This run uses the ASAP7 PDK with modified .lib files. The gates' delay, capacitance and power values were changed, so the results differ from those of the original ASAP7. The other PDK files (.lef, .gds, wire RC) are unchanged.

$ cat config.mk
export PLATFORM = asap7
export DESIGN_NAME = uart_word_rx_flat
export DESIGN_NICKNAME = d
export VERILOG_FILES = /design/src/rtl/uart_word_rx_if.sv /design/src/rtl/uart_word_rx.sv /design/src/flat_wrapper.sv
export SDC_FILE = /design/constraint.sdc
export NUM_CORES = 1
export LEC_CHECK = 0
export BUFFER_PORTS_ARGS = -buffer_cell BUFx2_ASAP7_75t_R
export CORE_MARGIN = 1
export CORE_UTILIZATION = 39
export CORNER = WC
export CTS_BUF_LIST = BUFx16f_ASAP7_75t_R
export CTS_CLUSTER_DIAMETER = 15
export CTS_CLUSTER_SIZE = 28
export DETAILED_ROUTE_END_ITERATION = 7
export GPL_TIMING_DRIVEN = 0
export MAX_ROUTING_LAYER = M5
export PLACE_DENSITY = 0.67
export SETUP_SLACK_MARGIN = 15.0
export SLEW_MARGIN = 25
export SYNTH_ARGS = -nofsm -noshare
export SYNTH_HDL_FRONTEND = slang
export SYNTH_SLANG_ARGS = --single-unit
export WC_NLDM_LIB_FILES = /design/modified/asap7sc7p5t_AO_RVT_SS_nldm_211120.lib /design/modified/asap7sc7p5t_INVBUF_RVT_SS_nldm_220122.lib /design/modified/asap7sc7p5t_OA_RVT_SS_nldm_211120.lib /design/modified/asap7sc7p5t_SIMPLE_RVT_SS_nldm_211120.lib /design/modified/asap7sc7p5t_SEQ_RVT_SS_nldm_220123.lib
$ cat constraint.sdc
# times in ps, capacitances in fF
create_clock -name clk -period 720 [get_ports clk]
set_clock_uncertainty 20 [all_clocks]
set_input_delay 36 -clock clk [delete_from_list [all_inputs] [get_ports clk]]
set_output_delay 36 -clock clk [all_outputs]
set_load 2 [all_outputs]
$ cat src/rtl/uart_word_rx_if.sv
// uart_word_rx_if -- word-side bus of the UART word receiver.
//   word_out   : assembled 16-bit word, high byte received first
//   word_valid : word_out holds an unconsumed word
//   word_ready : consumer accepts word_out (handshake with word_valid)
//   frame_err  : one-cycle pulse on a rejected byte
//   overrun    : one-cycle pulse when a completed word is dropped
// Modport master is the receiver side, slave is the consumer side.
interface uart_word_rx_if;
   logic [15:0] word_out;
   logic        word_valid;
   logic        word_ready;
   logic        frame_err;
   logic        overrun;

   modport master (
      output word_out,
      output word_valid,
      output frame_err,
      output overrun,
      input  word_ready
   );

   modport slave (
      input  word_out,
      input  word_valid,
      input  frame_err,
      input  overrun,
      output word_ready
   );
endinterface

$ cat src/rtl/uart_word_rx.sv
// uart_word_rx -- UART receiver that pairs bytes into 16-bit words.
// Ports:
//   clk  : single clock, rising edge
//   rst  : asynchronous active-high reset
//   ce   : clock enable, all state holds while low
//   rx   : serial line, idle high, asynchronous to clk
//   bus  : uart_word_rx_if.master (word_out/word_valid/word_ready/
//          frame_err/overrun)
// Parameters: CE_PER_BIT (ce cycles per bit, 4..65535), GAP_BITS (idle bit
// periods after a high byte before the half word is dropped).
// Optional feature: define UART_WORD_RX_PARITY_EN for 8E1 framing (even
// parity bit after bit 7); otherwise 8N1.
module uart_word_rx #(
   parameter int CE_PER_BIT = 868,
   parameter int GAP_BITS   = 20
) (
   input  logic           clk,
   input  logic           rst,
   input  logic           ce,
   input  logic           rx,
   uart_word_rx_if.master bus
);

   localparam logic [15:0] HALF_BIT = 16'(CE_PER_BIT / 2);
   localparam logic [15:0] BIT_LEN  = 16'(CE_PER_BIT);
   localparam logic [23:0] GAP_LAST = 24'(GAP_BITS * CE_PER_BIT - 1);

`ifdef UART_WORD_RX_PARITY_EN
   typedef enum logic [2:0] {
      IDLE   = 3'd0,
      START  = 3'd1,
      DATA   = 3'd2,
      PARITY = 3'd3,
      STOP   = 3'd4
   } state_t;

   // High when the data bits plus the parity bit carry an odd number of ones.
   function automatic logic even_par_bad(input logic [7:0] d, input logic p);
      return ^{d, p};
   endfunction
`else
   typedef enum logic [2:0] {
      IDLE   = 3'd0,
      START  = 3'd1,
      DATA   = 3'd2,
      STOP   = 3'd4
   } state_t;
`endif

   state_t      state_q, state_d;
   logic [1:0]  sync_q;
   logic [15:0] cnt_q, cnt_d;
   logic [2:0]  bit_q, bit_d;
   logic [7:0]  shift_q, shift_d;
   logic [7:0]  high_q, high_d;
   logic        half_q, half_d;
   logic [23:0] gap_q, gap_d;
   logic [15:0] word_q, word_d;
   logic        valid_q, valid_d;
   logic        ferr_q, ferr_d;
   logic        ovr_q, ovr_d;
`ifdef UART_WORD_RX_PARITY_EN
   logic        par_err_q, par_err_d;
`endif

   logic rx_s;
   logic expire_s;
   logic consume_s;
   logic accept_s;
   logic discard_s;
   logic complete_s;

   assign rx_s      = sync_q[1];
   // Counter is reloaded on the cycle it would reach zero, so a value of 1 marks the sample point.
   assign expire_s  = (cnt_q <= 16'd1);
   assign consume_s = valid_q & bus.word_ready;

   // Register bank: synchronizer, FSM state and datapath, all gated by ce.
   always_ff @(posedge clk or posedge rst) begin
      if (rst) begin
         sync_q    <= 2'b11;
         state_q   <= IDLE;
         cnt_q     <= 16'd0;
         bit_q     <= 3'd0;
         shift_q   <= 8'd0;
         high_q    <= 8'd0;
         half_q    <= 1'b0;
         gap_q     <= 24'd0;
         word_q    <= 16'd0;
         valid_q   <= 1'b0;
         ferr_q    <= 1'b0;
         ovr_q     <= 1'b0;
`ifdef UART_WORD_RX_PARITY_EN
         par_err_q <= 1'b0;
`endif
      end else if (ce) begin
         sync_q    <= {sync_q[0], rx};
         state_q   <= state_d;
         cnt_q     <= cnt_d;
         bit_q     <= bit_d;
         shift_q   <= shift_d;
         high_q    <= high_d;
         half_q    <= half_d;
         gap_q     <= gap_d;
         word_q    <= word_d;
         valid_q   <= valid_d;
         ferr_q    <= ferr_d;
         ovr_q     <= ovr_d;
`ifdef UART_WORD_RX_PARITY_EN
         par_err_q <= par_err_d;
`endif
      end
   end

   // Next-state logic: frame FSM, byte pairing, gap timer and output word.
   always_comb begin
      state_d    = state_q;
      cnt_d      = cnt_q;
      bit_d      = bit_q;
      shift_d    = shift_q;
      high_d     = high_q;
      half_d     = half_q;
      gap_d      = gap_q;
      word_d     = word_q;
      valid_d    = valid_q;
      ferr_d     = 1'b0;
      ovr_d      = 1'b0;
      accept_s   = 1'b0;
      discard_s  = 1'b0;
      complete_s = 1'b0;
`ifdef UART_WORD_RX_PARITY_EN
      par_err_d  = par_err_q;
`endif

      case (state_q)
         IDLE: begin
            if (!rx_s) begin
               state_d = START;
               cnt_d   = HALF_BIT;
            end else begin
               state_d = IDLE;
               cnt_d   = 16'd0;
            end
         end
         START: begin
            if (expire_s) begin
               bit_d = 3'd0;
               if (!rx_s) begin
                  state_d = DATA;
                  cnt_d   = BIT_LEN;
               end else begin
                  // Start bit vanished by mid-bit: treat as a glitch.
                  state_d = IDLE;
                  cnt_d   = 16'd0;
               end
            end else begin
               cnt_d = cnt_q - 16'd1;
            end
         end
         DATA: begin
            if (expire_s) begin
               shift_d = {rx_s, shift_q[7:1]};
               cnt_d   = BIT_LEN;
               if (bit_q == 3'd7) begin
`ifdef UART_WORD_RX_PARITY_EN
                  state_d = PARITY;
`else
                  state_d = STOP;
`endif
               end else begin
                  bit_d = bit_q + 3'd1;
               end
            end else begin
               cnt_d = cnt_q - 16'd1;
            end
         end
`ifdef UART_WORD_RX_PARITY_EN
         PARITY: begin
            if (expire_s) begin
               // Verdict is held until the stop bit so both errors share one discard path.
               par_err_d = even_par_bad(shift_q, rx_s);
               cnt_d     = BIT_LEN;
               state_d   = STOP;
            end else begin
               cnt_d = cnt_q - 16'd1;
            end
         end
`endif
         STOP: begin
            if (expire_s) begin
               state_d = IDLE;
               cnt_d   = 16'd0;
`ifdef UART_WORD_RX_PARITY_EN
               if (rx_s && !par_err_q) begin
`else
               if (rx_s) begin
`endif
                  accept_s = 1'b1;
               end else begin
                  discard_s = 1'b1;
               end
            end else begin
               cnt_d = cnt_q - 16'd1;
            end
         end
         default: begin
            state_d = IDLE;
            cnt_d   = 16'd0;
         end
      endcase

      // Byte pairing: first good byte is the high half, second completes the word.
      if (discard_s) begin
         ferr_d = 1'b1;
         half_d = 1'b0;
      end else if (accept_s) begin
         if (half_q) begin
            half_d     = 1'b0;
            complete_s = 1'b1;
         end else begin
            half_d = 1'b1;
            high_d = shift_q;
         end
      end else begin
         half_d = half_q;
      end

      // Gap timer only runs while waiting in IDLE with a pending high byte.
      if ((state_q == IDLE) && (state_d == IDLE) && half_q) begin
         if (gap_q >= GAP_LAST) begin
            half_d = 1'b0;
            gap_d  = 24'd0;
         end else begin
            gap_d = gap_q + 24'd1;
         end
      end else begin
         gap_d = 24'd0;
      end

      // A consume in the same cycle frees the slot for a completing word.
      if (complete_s) begin
         if (!valid_q || consume_s) begin
            word_d  = {high_q, shift_q};
            valid_d = 1'b1;
         end else begin
            ovr_d = 1'b1;
         end
      end else if (consume_s) begin
         valid_d = 1'b0;
      end else begin
         valid_d = valid_q;
      end
   end

   assign bus.word_out   = word_q;
   assign bus.word_valid = valid_q;
   assign bus.frame_err  = ferr_q;
   assign bus.overrun    = ovr_q;

endmodule

$ cat src/flat_wrapper.sv
// flat-port wrapper written by rule: the top's interface ports become plain ports
module uart_word_rx_flat 
#(
   parameter int CE_PER_BIT = 868,
   parameter int GAP_BITS   = 20
)
  (clk, rst, ce, rx, bus_word_out, bus_word_valid, bus_frame_err, bus_overrun, bus_word_ready);
  uart_word_rx_if bus_i ();
  input  logic clk;
  input  logic rst;
  input  logic ce;
  input  logic rx;
  output wire logic [$bits(bus_i.word_out)-1:0] bus_word_out;
  output wire logic [$bits(bus_i.word_valid)-1:0] bus_word_valid;
  output wire logic [$bits(bus_i.frame_err)-1:0] bus_frame_err;
  output wire logic [$bits(bus_i.overrun)-1:0] bus_overrun;
  input wire logic [$bits(bus_i.word_ready)-1:0] bus_word_ready;
  assign bus_word_out = bus_i.word_out;
  assign bus_word_valid = bus_i.word_valid;
  assign bus_frame_err = bus_i.frame_err;
  assign bus_overrun = bus_i.overrun;
  assign bus_i.word_ready = bus_word_ready;
  uart_word_rx #(.CE_PER_BIT(CE_PER_BIT), .GAP_BITS(GAP_BITS)) u_core (.clk(clk), .rst(rst), .ce(ce), .rx(rx), .bus(bus_i));
endmodule
$ cat asap7_excerpts/config.mk
# Some lines of asap7/config.mk
# The design's config.mk overrides what is set with ?=.
export DONT_USE_CELLS          = *x1p*_ASAP7* *xp*_ASAP7*
export DONT_USE_CELLS          += SDF* ICG*
export IO_PLACER_H             ?= M4
export IO_PLACER_V             ?= M5
export PLACE_DENSITY ?= 0.60
export MIN_ROUTING_LAYER       ?= M2
export MIN_CLK_ROUTING_LAYER   ?= M4
export MAX_ROUTING_LAYER       ?= M7
$ cat asap7_excerpts/tech.lef
# Some lines of asap7/lef/asap7_tech_1x_201209.lef
LAYER M1
  TYPE ROUTING ;
  DIRECTION VERTICAL ;
  PITCH 0.036 ;
  WIDTH 0.018 ;
END M1
LAYER M2
  TYPE ROUTING ;
  DIRECTION HORIZONTAL ;
  WIDTH 0.018 ;
  PITCH 0.045 0.036 ;
END M2
LAYER M3
  TYPE ROUTING ;
  DIRECTION VERTICAL ;
  PITCH 0.036 ;
  WIDTH 0.018 ;
END M3
LAYER M4
  TYPE ROUTING ;
  DIRECTION HORIZONTAL ;
  PITCH 0.048 ;
  WIDTH 0.024 ;
END M4
LAYER M5
  TYPE ROUTING ;
  DIRECTION VERTICAL ;
  PITCH 0.048 ;
  WIDTH 0.024 ;
END M5
LAYER M6
  TYPE ROUTING ;
  DIRECTION HORIZONTAL ;
  PITCH 0.064 ;
  WIDTH 0.032 ;
END M6
LAYER M7
  TYPE ROUTING ;
  DIRECTION VERTICAL ;
  PITCH 0.064 ;
  WIDTH 0.032 ;
  TYPE ROUTING ;
  DIRECTION VERTICAL ;
END M7
# Some lines of asap7/lef/asap7sc7p5t_28_R_1x_220121a.lef
SITE asap7sc7p5t
  CLASS CORE ;
  SIZE 0.054 BY 0.270 ;
END asap7sc7p5t
$ cat asap7_excerpts/setRC.tcl
# Some lines of asap7/setRC.tcl
# Resistance in kohm and capacitance in fF, per um of wire. Final timing uses extracted values instead.
set_layer_rc -layer M2 -resistance 4.62311E-02 -capacitance 1.84542E-01
set_layer_rc -layer M3 -resistance 3.63251E-02 -capacitance 1.53955E-01
set_layer_rc -layer M4 -resistance 2.03083E-02 -capacitance 1.89434E-01
set_layer_rc -layer M5 -resistance 1.93005E-02 -capacitance 1.71593E-01
set_layer_rc -layer M6 -resistance 1.18619E-02 -capacitance 1.76146E-01
set_layer_rc -layer M7 -resistance 1.25311E-02 -capacitance 1.47030E-01
set_wire_rc -signal -resistance 3.23151E-02 -capacitance 1.73323E-01
set_wire_rc -clock -resistance 5.13971E-02 -capacitance 1.44549E-01
$ cat asap7_excerpts/modified/cells.lib
/* modified .lib: these are not the original PDK's values */
/* Excerpt of the modified library that the flow read. Cells: for some kinds of gate, the type with
   the most instances after synthesis. Some cells of the worst setup path after synthesis are
   included. Some of that path's arcs have their delay table, with only the index points near the
   path's slews and loads. Of an arc's conditions, only those that set its delay on the path are
   kept. The other tables are samples, cut to their first index points. All files have the units and
   conditions of the first. Other cells, attributes and tables are omitted. */
/* /design/modified/asap7sc7p5t_AO_RVT_SS_nldm_211120.lib (modified) */
library (asap7sc7p5t_AO_RVT_SS_nldm_211120) {
  delay_model : table_lookup;
  capacitive_load_unit (1,ff);
  leakage_power_unit : "1pW";
  time_unit : "1ps";
  voltage_unit : "1V";
  input_threshold_pct_fall : 50;
  input_threshold_pct_rise : 50;
  nom_voltage : 0.63;
  output_threshold_pct_fall : 50;
  output_threshold_pct_rise : 50;
  slew_lower_threshold_pct_fall : 10;
  slew_lower_threshold_pct_rise : 10;
  slew_upper_threshold_pct_fall : 90;
  slew_upper_threshold_pct_rise : 90;
  lu_table_template (delay_template_7x7_x1) {
    variable_1 : input_net_transition;
    variable_2 : total_output_net_capacitance;
  }
  cell (AO21x1_ASAP7_75t_R) {
    area : 0.08748;
    leakage_power () {
      value : 829.696;
    }
    pin (Y) {
      direction : output;
      function : "(A1 * A2) + (B)";
      timing () {
        related_pin : "A1";
        timing_sense : positive_unate;
        timing_type : combinational;
        cell_rise (delay_template_7x7_x1) {
          index_1 ("5, 10");
          index_2 ("0.72, 1.44, 2.88");
          values ( \
            "29.9271, 36.2954, 48.0282", \
            "31.4586, 37.8306, 49.5618" \
          );
        }
      }
    }
    pin (A1) {
      direction : input;
      capacitance : 0.637987;
    }
    pin (A2) {
      direction : input;
      capacitance : 0.655032;
    }
    pin (B) {
      direction : input;
      capacitance : 0.656135;
    }
  }
}
/* /design/modified/asap7sc7p5t_INVBUF_RVT_SS_nldm_220122.lib (modified) */
library (asap7sc7p5t_INVBUF_RVT_SS_nldm_211120) {
  lu_table_template (delay_template_7x7_x1) {
    variable_1 : input_net_transition;
    variable_2 : total_output_net_capacitance;
  }
  cell (BUFx2_ASAP7_75t_R) {
    area : 0.0729;
    leakage_power () {
      value : 1056.1;
    }
    pin (Y) {
      direction : output;
      function : "A";
      timing () {
        related_pin : "A";
        timing_sense : positive_unate;
        timing_type : combinational;
        cell_rise (delay_template_7x7_x1) {
          index_1 ("5, 10");
          index_2 ("1.44, 2.88, 5.76");
          values ( \
            "22.6986, 27.6255, 36.6098", \
            "24.4629, 29.4118, 38.3037" \
          );
        }
      }
    }
    pin (A) {
      direction : input;
      capacitance : 0.7091;
    }
  }
  cell (INVx1_ASAP7_75t_R) {
    area : 0.04374;
    leakage_power () {
      value : 537.44;
    }
    pin (Y) {
      direction : output;
      function : "!A";
      timing () {
        related_pin : "A";
        timing_sense : negative_unate;
        timing_type : combinational;
        cell_rise (delay_template_7x7_x1) {
          index_1 ("5, 10");
          index_2 ("0.72, 1.44, 2.88");
          values ( \
            "12.5194, 18.4254, 30.0872", \
            "14.7489, 20.6956, 32.3708" \
          );
        }
      }
    }
    pin (A) {
      direction : input;
      capacitance : 0.81606;
    }
  }
}
/* /design/modified/asap7sc7p5t_OA_RVT_SS_nldm_211120.lib (modified) */
library (asap7sc7p5t_OA_RVT_SS_nldm_211120) {
  lu_table_template (delay_template_7x7_x1) {
    variable_1 : input_net_transition;
    variable_2 : total_output_net_capacitance;
  }
  power_lut_template (power_template_7x7_x1) {
    variable_1 : input_transition_time;
    variable_2 : total_output_net_capacitance;
  }
  cell (OA21x2_ASAP7_75t_R) {
    area : 0.10206;
    leakage_power () {
      value : 1172.97;
    }
    pin (Y) {
      direction : output;
      function : "(A1 * B) + (A2 * B)";
      timing () {
        related_pin : "A1";
        timing_sense : positive_unate;
        timing_type : combinational;
        cell_rise (delay_template_7x7_x1) {
          index_1 ("5, 10, 20");
          index_2 ("1.44, 2.88");
          values ( \
            "30.4993, 36.3595", \
            "32.0457, 37.914", \
            "35.5325, 41.3728" \
          );
        }
      }
      internal_power () {
        related_pin : "B";
        when : "(!A1 * A2)";
        rise_power (power_template_7x7_x1) {
          index_1 ("5, 10");
          index_2 ("1.44, 2.88, 5.76");
          values ( \
            "0.0729566, 0.0761615, 0.0791475", \
            "0.0719358, 0.0750279, 0.0780653" \
          );
        }
      }
    }
    pin (A1) {
      direction : input;
      capacitance : 0.625866;
    }
    pin (A2) {
      direction : input;
      capacitance : 0.662367;
    }
    pin (B) {
      direction : input;
      capacitance : 0.648562;
    }
  }
}
/* /design/modified/asap7sc7p5t_SIMPLE_RVT_SS_nldm_211120.lib (modified) */
library (asap7sc7p5t_SIMPLE_RVT_SS_nldm_211120) {
  lu_table_template (delay_template_7x7_x1) {
    variable_1 : input_net_transition;
    variable_2 : total_output_net_capacitance;
  }
  power_lut_template (power_template_7x7_x1) {
    variable_1 : input_transition_time;
    variable_2 : total_output_net_capacitance;
  }
  cell (AND2x4_ASAP7_75t_R) {
    area : 0.1458;
    pin (Y) {
      direction : output;
      function : "(A * B)";
      timing () {
        related_pin : "B";
        timing_sense : positive_unate;
        timing_type : combinational;
        cell_rise (delay_template_7x7_x1) {
          index_1 ("10, 20, 40, 80");
          index_2 ("2.88, 5.76");
          values ( \
            "25.8176, 30.9334", \
            "28.854, 33.9534", \
            "34.4603, 39.5498", \
            "42.4678, 47.7067" \
          );
        }
      }
    }
    pin (A) {
      direction : input;
      capacitance : 1.47686;
    }
    pin (B) {
      direction : input;
      capacitance : 1.41805;
    }
  }
  cell (AND3x1_ASAP7_75t_R) {
    area : 0.08748;
    leakage_power () {
      value : 799.134;
    }
    pin (Y) {
      direction : output;
      function : "(A * B * C)";
    }
    pin (A) {
      direction : input;
      capacitance : 0.850435;
    }
    pin (B) {
      direction : input;
      capacitance : 0.792256;
    }
    pin (C) {
      direction : input;
      capacitance : 0.791032;
    }
  }
  cell (NAND2x1_ASAP7_75t_R) {
    area : 0.08748;
    leakage_power () {
      value : 693.532;
    }
    pin (Y) {
      direction : output;
      function : "(!A) + (!B)";
      timing () {
        related_pin : "A";
        timing_sense : negative_unate;
        timing_type : combinational;
        cell_rise (delay_template_7x7_x1) {
          index_1 ("5, 10");
          index_2 ("0.72, 1.44, 2.88");
          values ( \
            "13.5866, 17.8947, 26.3294", \
            "15.079, 19.4241, 27.8938" \
          );
        }
      }
      internal_power () {
        related_pin : "B";
        rise_power (power_template_7x7_x1) {
          index_1 ("5, 10");
          index_2 ("0.72, 1.44, 2.88");
          values ( \
            "0.120771, 0.124548, 0.127296", \
            "0.11581, 0.12054, 0.123816" \
          );
        }
      }
    }
    pin (A) {
      direction : input;
      capacitance : 1.36885;
    }
    pin (B) {
      direction : input;
      capacitance : 1.36818;
    }
  }
  cell (NOR2x1_ASAP7_75t_R) {
    area : 0.08748;
    leakage_power () {
      value : 1122.6;
    }
    pin (Y) {
      direction : output;
      function : "(!A * !B)";
      timing () {
        related_pin : "A";
        timing_sense : negative_unate;
        timing_type : combinational;
        cell_rise (delay_template_7x7_x1) {
          index_1 ("5, 10");
          index_2 ("0.72, 1.44");
          values ( \
            "13.108, 17.4791", \
            "14.6422, 19.0457" \
          );
        }
      }
    }
    pin (A) {
      direction : input;
      capacitance : 1.40091;
    }
    pin (B) {
      direction : input;
      capacitance : 1.42392;
    }
  }
  cell (OR3x1_ASAP7_75t_R) {
    area : 0.08748;
    leakage_power () {
      value : 865.253;
    }
    pin (Y) {
      direction : output;
      function : "(A) + (B) + (C)";
      timing () {
        related_pin : "C";
        timing_sense : positive_unate;
        timing_type : combinational;
        cell_fall (delay_template_7x7_x1) {
          index_1 ("20, 40, 80, 160");
          index_2 ("1.44, 2.88");
          values ( \
            "48.184, 56.5805", \
            "51.5926, 59.9604", \
            "57.2803, 65.8516", \
            "65.1737, 74.1832" \
          );
        }
      }
    }
    pin (A) {
      direction : input;
      capacitance : 0.58213;
    }
    pin (B) {
      direction : input;
      capacitance : 0.541557;
    }
    pin (C) {
      direction : input;
      capacitance : 0.542109;
    }
  }
  cell (OR4x1_ASAP7_75t_R) {
    area : 0.10206;
    pin (Y) {
      direction : output;
      function : "(A) + (B) + (C) + (D)";
      timing () {
        related_pin : "A";
        timing_sense : positive_unate;
        timing_type : combinational;
        cell_fall (delay_template_7x7_x1) {
          index_1 ("80, 160, 320");
          index_2 ("2.88, 5.76");
          values ( \
            "78.0816, 93.6733", \
            "91.6373, 107.768", \
            "111.874, 128.446" \
          );
        }
      }
    }
    pin (A) {
      direction : input;
      capacitance : 0.587227;
    }
    pin (B) {
      direction : input;
      capacitance : 0.540473;
    }
    pin (C) {
      direction : input;
      capacitance : 0.536204;
    }
    pin (D) {
      direction : input;
      capacitance : 0.556443;
    }
  }
  cell (OR5x2_ASAP7_75t_R) {
    area : 0.13122;
    pin (Y) {
      direction : output;
      function : "(A) + (B) + (C) + (D) + (E)";
      timing () {
        related_pin : "E";
        timing_sense : positive_unate;
        timing_type : combinational;
        cell_fall (delay_template_7x7_x1) {
          index_1 ("20, 40, 80, 160");
          index_2 ("2.88, 5.76");
          values ( \
            "91.0782, 102.823", \
            "93.9812, 105.693", \
            "98.7362, 110.414", \
            "105.688, 117.595" \
          );
        }
      }
    }
    pin (A) {
      direction : input;
      capacitance : 0.511321;
    }
    pin (B) {
      direction : input;
      capacitance : 0.457997;
    }
    pin (C) {
      direction : input;
      capacitance : 0.456246;
    }
    pin (D) {
      direction : input;
      capacitance : 0.458731;
    }
    pin (E) {
      direction : input;
      capacitance : 0.498752;
    }
  }
  cell (TIEHIx1_ASAP7_75t_R) {
    area : 0.04374;
    leakage_power () {
      value : 0.552975;
    }
    pin (H) {
      direction : output;
      function : "1";
    }
  }
  cell (XOR2x2_ASAP7_75t_R) {
    area : 0.16038;
    leakage_power () {
      value : 1349.53;
    }
    pin (Y) {
      direction : output;
      function : "(A * !B) + (!A * B)";
      timing () {
        related_pin : "B";
        timing_sense : negative_unate;
        timing_type : combinational;
        when : "A";
        cell_rise (delay_template_7x7_x1) {
          index_1 ("10, 20, 40");
          index_2 ("1.44, 2.88, 5.76");
          values ( \
            "83.1022, 93.0856, 110.301", \
            "88.9971, 98.9889, 116.189", \
            "100.089, 110.053, 127.282" \
          );
        }
      }
    }
    pin (A) {
      direction : input;
      capacitance : 0.974343;
    }
    pin (B) {
      direction : input;
      capacitance : 1.03633;
    }
  }
}
/* /design/modified/asap7sc7p5t_SEQ_RVT_SS_nldm_220123.lib (modified) */
library (asap7sc7p5t_SEQ_RVT_SS_nldm_220123) {
  lu_table_template (delay_template_7x7) {
    variable_1 : input_net_transition;
    variable_2 : total_output_net_capacitance;
  }
  power_lut_template (passive_power_template_7x1) {
    variable_1 : input_transition_time;
  }
  cell (DFFASRHQNx1_ASAP7_75t_R) {
    area : 0.37908;
    leakage_power () {
      value : 2482.72;
    }
    pin (QN) {
      direction : output;
      function : "IQN";
      timing () {
        related_pin : "CLK";
        timing_sense : non_unate;
        timing_type : rising_edge;
        cell_fall (delay_template_7x7) {
          index_1 ("5, 10");
          index_2 ("1.44, 2.88, 5.76");
          values ( \
            "119.299, 138.179, 165.511", \
            "121.764, 140.648, 167.96" \
          );
        }
      }
    }
    pin (CLK) {
      direction : input;
      capacitance : 0.525118;
      internal_power () {
        when : "(!D * !RESETN * !SETN * !QN)";
        rise_power (passive_power_template_7x1) {
          index_1 ("5, 10");
          values ( \
            "0.116747, 0.115883" \
          );
        }
      }
    }
    pin (D) {
      direction : input;
      capacitance : 0.638651;
    }
    pin (RESETN) {
      direction : input;
      capacitance : 0.85187;
    }
    pin (SETN) {
      direction : input;
      capacitance : 1.24196;
    }
    ff (IQN,IQNN) {
      clear : "!SETN";
      clocked_on : "CLK";
      next_state : "!D";
      preset : "!RESETN";
    }
  }
}
(results with the modified .lib)
The excerpt's cells in the synthesized netlist
{"lib_cell": "DFFASRHQNx1", "count": 75, "area_um2": 28.431}
{"lib_cell": "INVx1", "count": 40, "area_um2": 1.750}
{"lib_cell": "NAND2x1", "count": 35, "area_um2": 3.062}
{"lib_cell": "OA21x2", "count": 29, "area_um2": 2.960}
{"lib_cell": "AND3x1", "count": 28, "area_um2": 2.449}
{"lib_cell": "AO21x1", "count": 21, "area_um2": 1.837}
{"lib_cell": "OR3x1", "count": 10, "area_um2": 0.875}
{"lib_cell": "BUFx2", "count": 10, "area_um2": 0.729}
{"lib_cell": "NOR2x1", "count": 9, "area_um2": 0.787}
{"lib_cell": "XOR2x2", "count": 5, "area_um2": 0.802}
{"lib_cell": "OR4x1", "count": 5, "area_um2": 0.510}
{"lib_cell": "AND2x4", "count": 1, "area_um2": 0.146}
{"lib_cell": "OR5x2", "count": 1, "area_um2": 0.131}
{"lib_cell": "TIEHIx1", "count": 1, "area_um2": 0.044}
{"lib_cell": "types not in the excerpt (27)", "count": 116, "area_um2": 13.122}
{"lib_cell": "total", "count": 386, "area_um2": 57.635}

Slew, load and delay along the worst setup path after synthesis
Ideal clock, no wire load.
{"block": "synth_launch", "path_type": "flip-flop to flip-flop", "launch_clk_at_ps": 0.0}
{"lib_cell": "DFFASRHQNx1", "pins": "CLK->QN", "edge_in_out": "rise->fall", "in_slew_ps": 0.0, "fanout": 6, "load_cap_fF": 3.89, "arc_delay_ps": 145.3}
{"lib_cell": "OR4x1", "pins": "A->Y", "edge_in_out": "fall->fall", "in_slew_ps": 92.5, "fanout": 5, "load_cap_fF": 3.89, "arc_delay_ps": 85.7}
{"lib_cell": "OR5x2", "pins": "E->Y", "edge_in_out": "fall->fall", "in_slew_ps": 51.1, "fanout": 4, "load_cap_fF": 3.20, "arc_delay_ps": 96.6}
{"lib_cell": "OR3x1", "pins": "C->Y", "edge_in_out": "fall->fall", "in_slew_ps": 40.3, "fanout": 2, "load_cap_fF": 1.80, "arc_delay_ps": 53.7}
{"lib_cell": "XOR2x2", "pins": "B->Y", "edge_in_out": "fall->rise", "in_slew_ps": 29.1, "fanout": 1, "load_cap_fF": 1.42, "arc_delay_ps": 93.9}
{"lib_cell": "AND2x4", "pins": "B->Y", "edge_in_out": "rise->rise", "in_slew_ps": 33.9, "fanout": 1, "load_cap_fF": 0.64, "arc_delay_ps": 28.8}
{"block": "synth_capture", "arrival_ps": 503.9, "t_required_ps": 656.0, "slack_ps": 152.1}

(results with the modified .lib)
==> flow_summary.yaml <==
sta:
  relSlewSlack: 0.4460
  fin_crit_sh: 0.8257
  setup_viol: 0
  tightest_slew_ps: 177.3
  drv_slew: 0
  hold_viol_final: 0
  fmax_mhz: 1682
  layout_min_cycle_time_ps: 594.5
  fin_tns_setup_ps: 0
  rsz0062_at_grt: "no"
worst_setup_path:
  cp_max_fo: 6
  arrival_ps: 599
  start_kind: "flop"
  cp.required_ps: 724
  critPathKind: "reg -> reg"
  cp-end-kind: "flop"
floorplan:
  die_area_sq_um: 200.4
  die_h_microns: 14.16
  core.rowCount: 44
  coreArea_sq_um: 143.7
  fp.dieW_microns: 14.16
  start_util: 0.4011
  io_pins: 24
layout:
  drive_above_1_share: 0.2832
  fin_nets: 505
  antennaDiodeCount: 0
  area_growth_pct: 20.24
routing:
  wirelength_microns: 1010
  via_count: 3867
  route.m4.wl_microns: 76
  vias_per_cell: 6.521
  m2_length_microns: 399
  dr_wl_m3_microns: 516
  drtPass1Iterations: 4
  antenna_left: 0
  drt_iter0_markers: 108
  wl_per_cell_microns: 1.703
  drc: 0
place:
  portBuffers: 22
  gp_congestion: 0.5963
  dpl.hpwl_microns: 734.2
logic_synthesis:
  ys_top_cells_by_count: "DFFASRHQNx1, INVx1, NAND2x1, OA21x2, AND3x1"
  synth_most_common_cell: "DFFASRHQNx1"
  synth_cell_types: 41
  synthCells: 386
  yosys.area.top_type: "DFFASRHQNx1"
  synthDominantCellAreaShare: 0.4933
  synth.area.top_cells: "DFFASRHQNx1, NAND2x1, OA21x2"
  netlist_area_sq_um: 57.64
  async_flop_share: 1.000
  synth_flop_cell: "DFFASRHQNx1"
  postSynthAreaPerCell_sq_um: 0.1493
  yosysSeqAreaShare: 0.4933
  synth-seq-cells: 75
  ys_warn_count: 1
clock_network:
  clk_latency_ps: 69
  clock_path_buffers: 2
  h-tree-depth: 3
  cts_inserted_buffers: 9
  cts_resized: 0
  path_clk_slew_ps: 16
  tritoncts: "built"
  cts.sinks: 75
  root_buffer: "BUFx16f"
run:
  drv_cap: 0
power_and_ir_drop:
  vdd_drop_max_v: 0.001253
  p_per_area_nw_per_um2: 4068
  leakage_nw: 423.0
  finalPower_w: 0.0002819
min_path:
  hold_path_class: "in -> reg"
global_routing:
  track_usage: 0.08503
  grt_pass1_wl_microns: 1670
  grt_overflow: 0
  grt_start_max_net_pins: 30
  grt_pass1_vias: 3657
outcome:
  status: "completed"
==> stage by stage <==
stage                     hold slack (ps)  std cells  area (sq um)  setup slack [ps]  utilization
final                               14.31        593         69.30             125.5       0.4822
after detailed placement            45.46        572         65.64             136.3       0.4568
after global routing                17.36        593         69.30             115.1       0.4822
after CTS                           1.042        592         69.23             130.7       0.4817
after global placement              50.83        570         65.06             139.6       0.4527
after floorplan                     26.32        460         60.89             152.1            -
==> final cells by class <==
type / count / area, sq um
buffer: 20 / 1.808
clock buffer: 9 / 2.887
clock inverter: 7 / 0.4082
fill: 703 / 74.40
inverter: 42 / 1.983
multi-input combinational: 248 / 25.44
sequential: 75 / 28.43
tap: 88 / 2.566
tie: 75 / 3.281
timing repair buffer: 29 / 2.493
==> report_power, final <==
| part | leakage (nW) | switching (W) | internal (W) |
|---|---|---|---|
| sequential | 102 | 0.0000217 | 0.0000491 |
| clock | 39.4 | 0.0000492 | 0.0000509 |
| combinational | 281 | 0.0000719 | 0.0000386 |
==> routing by layer <==
metal / up-vias / GRT usage / share of wire
M1: 1472 / - / -
M2: 2176 / 0.1450 / 0.40
M3: 203 / 0.1335 / 0.51
M4: 16 / 0.02256 / 0.075
M5: 0 / 0.01786 / 0.017
M6: 0 / - / 0
M7: - / - / 0
==> timing repair <==
item / 4_1_cts / 5_1_grt
hold buffers: 4 / 1
hold endpoints to repair: 28 / 1
setup buffers: 0 / 0
==> registers in the layout, summed over array words and instances, names as in the netlist <==
| signal | count |
|---|---|
| u_core.bus.overrun | 1 |
| u_core.state_q | 3 |
| u_core.gap_q | 15 |
| u_core.bus.frame_err | 1 |
| u_core.high_q | 8 |
| u_core.bus.word_out | 16 |
| u_core.cnt_q | 16 |
| u_core.half_q | 1 |
| u_core.shift_q | 8 |
| u_core.sync_q | 2 |
| u_core.bus.word_valid | 1 |
| u_core.bit_q | 3 |
==> critical path: stages (launching register included) <==
cell         delay (ps)
DFFASRHQNx1         159
OR4x1                92
OR5x2                99
OR3x1                55
XOR2x2               95
AND2x4               29
==> worst paths after layout <==
check / start / endpoint / slack [ps] / cells after the start
worst min-delay path: bus_word_ready / u_core.bus.word_valid$_DFFE_PP0P_ / 14 / 4
worst min register to register: u_core.high_q[0]$_DFFE_PP0P_ / u_core.high_q[0]$_DFFE_PP0P_ / 106 / 1
max in group asynchronous: rst / u_core.sync_q[0]$_DFFE_PP1P_ / 523 / 5
worst max-delay path: u_core.gap_q[0]$_DFFE_PP0P_ / u_core.gap_q[9]$_DFFE_PP0P_ / 125 / 5
worst max register to register: u_core.gap_q[0]$_DFFE_PP0P_ / u_core.gap_q[9]$_DFFE_PP0P_ / 125 / 5
min in group asynchronous: rst / u_core.gap_q[8]$_DFFE_PP0P_ / 19 / 4
==> cells in the final DEF (no fill, tap or decap), drive strengths merged, types with 4 or more instances in the layout <==
| cell | Yosys | layout |
|---|---|---|
| AND3 | 29 | 29 |
| AO32 | 4 | 4 |
| AND5 | 6 | 6 |
| TIEHI | 1 | 75 |
| DFFASRHQN | 75 | 75 |
| NOR2 | 9 | 9 |
| OR3 | 10 | 10 |
| NAND2 | 36 | 36 |
| OAI21 | 8 | 8 |
| OR2 | 7 | 7 |
| AOI21 | 19 | 19 |
| AO22 | 5 | 5 |
| XOR2 | 5 | 5 |
| OA21 | 29 | 29 |
| BUF | 20 | 58 |
| OR4 | 5 | 5 |
| XNOR2 | 5 | 5 |
| INV | 42 | 49 |
| AO21 | 21 | 21 |
| AND2 | 23 | 23 |
| AND4 | 18 | 18 |
==> kinds of logic after synthesis <==
logic type             share of synthesized area
AND/OR/NAND/NOR                           0.2449
buffers and inverters                    0.06451
AO/OA/AOI/OAI                             0.1685
other                                  0.0007589
XOR/XNOR                                 0.02808
flip-flops                                0.4933
Power figures use the tool's default switching activity.
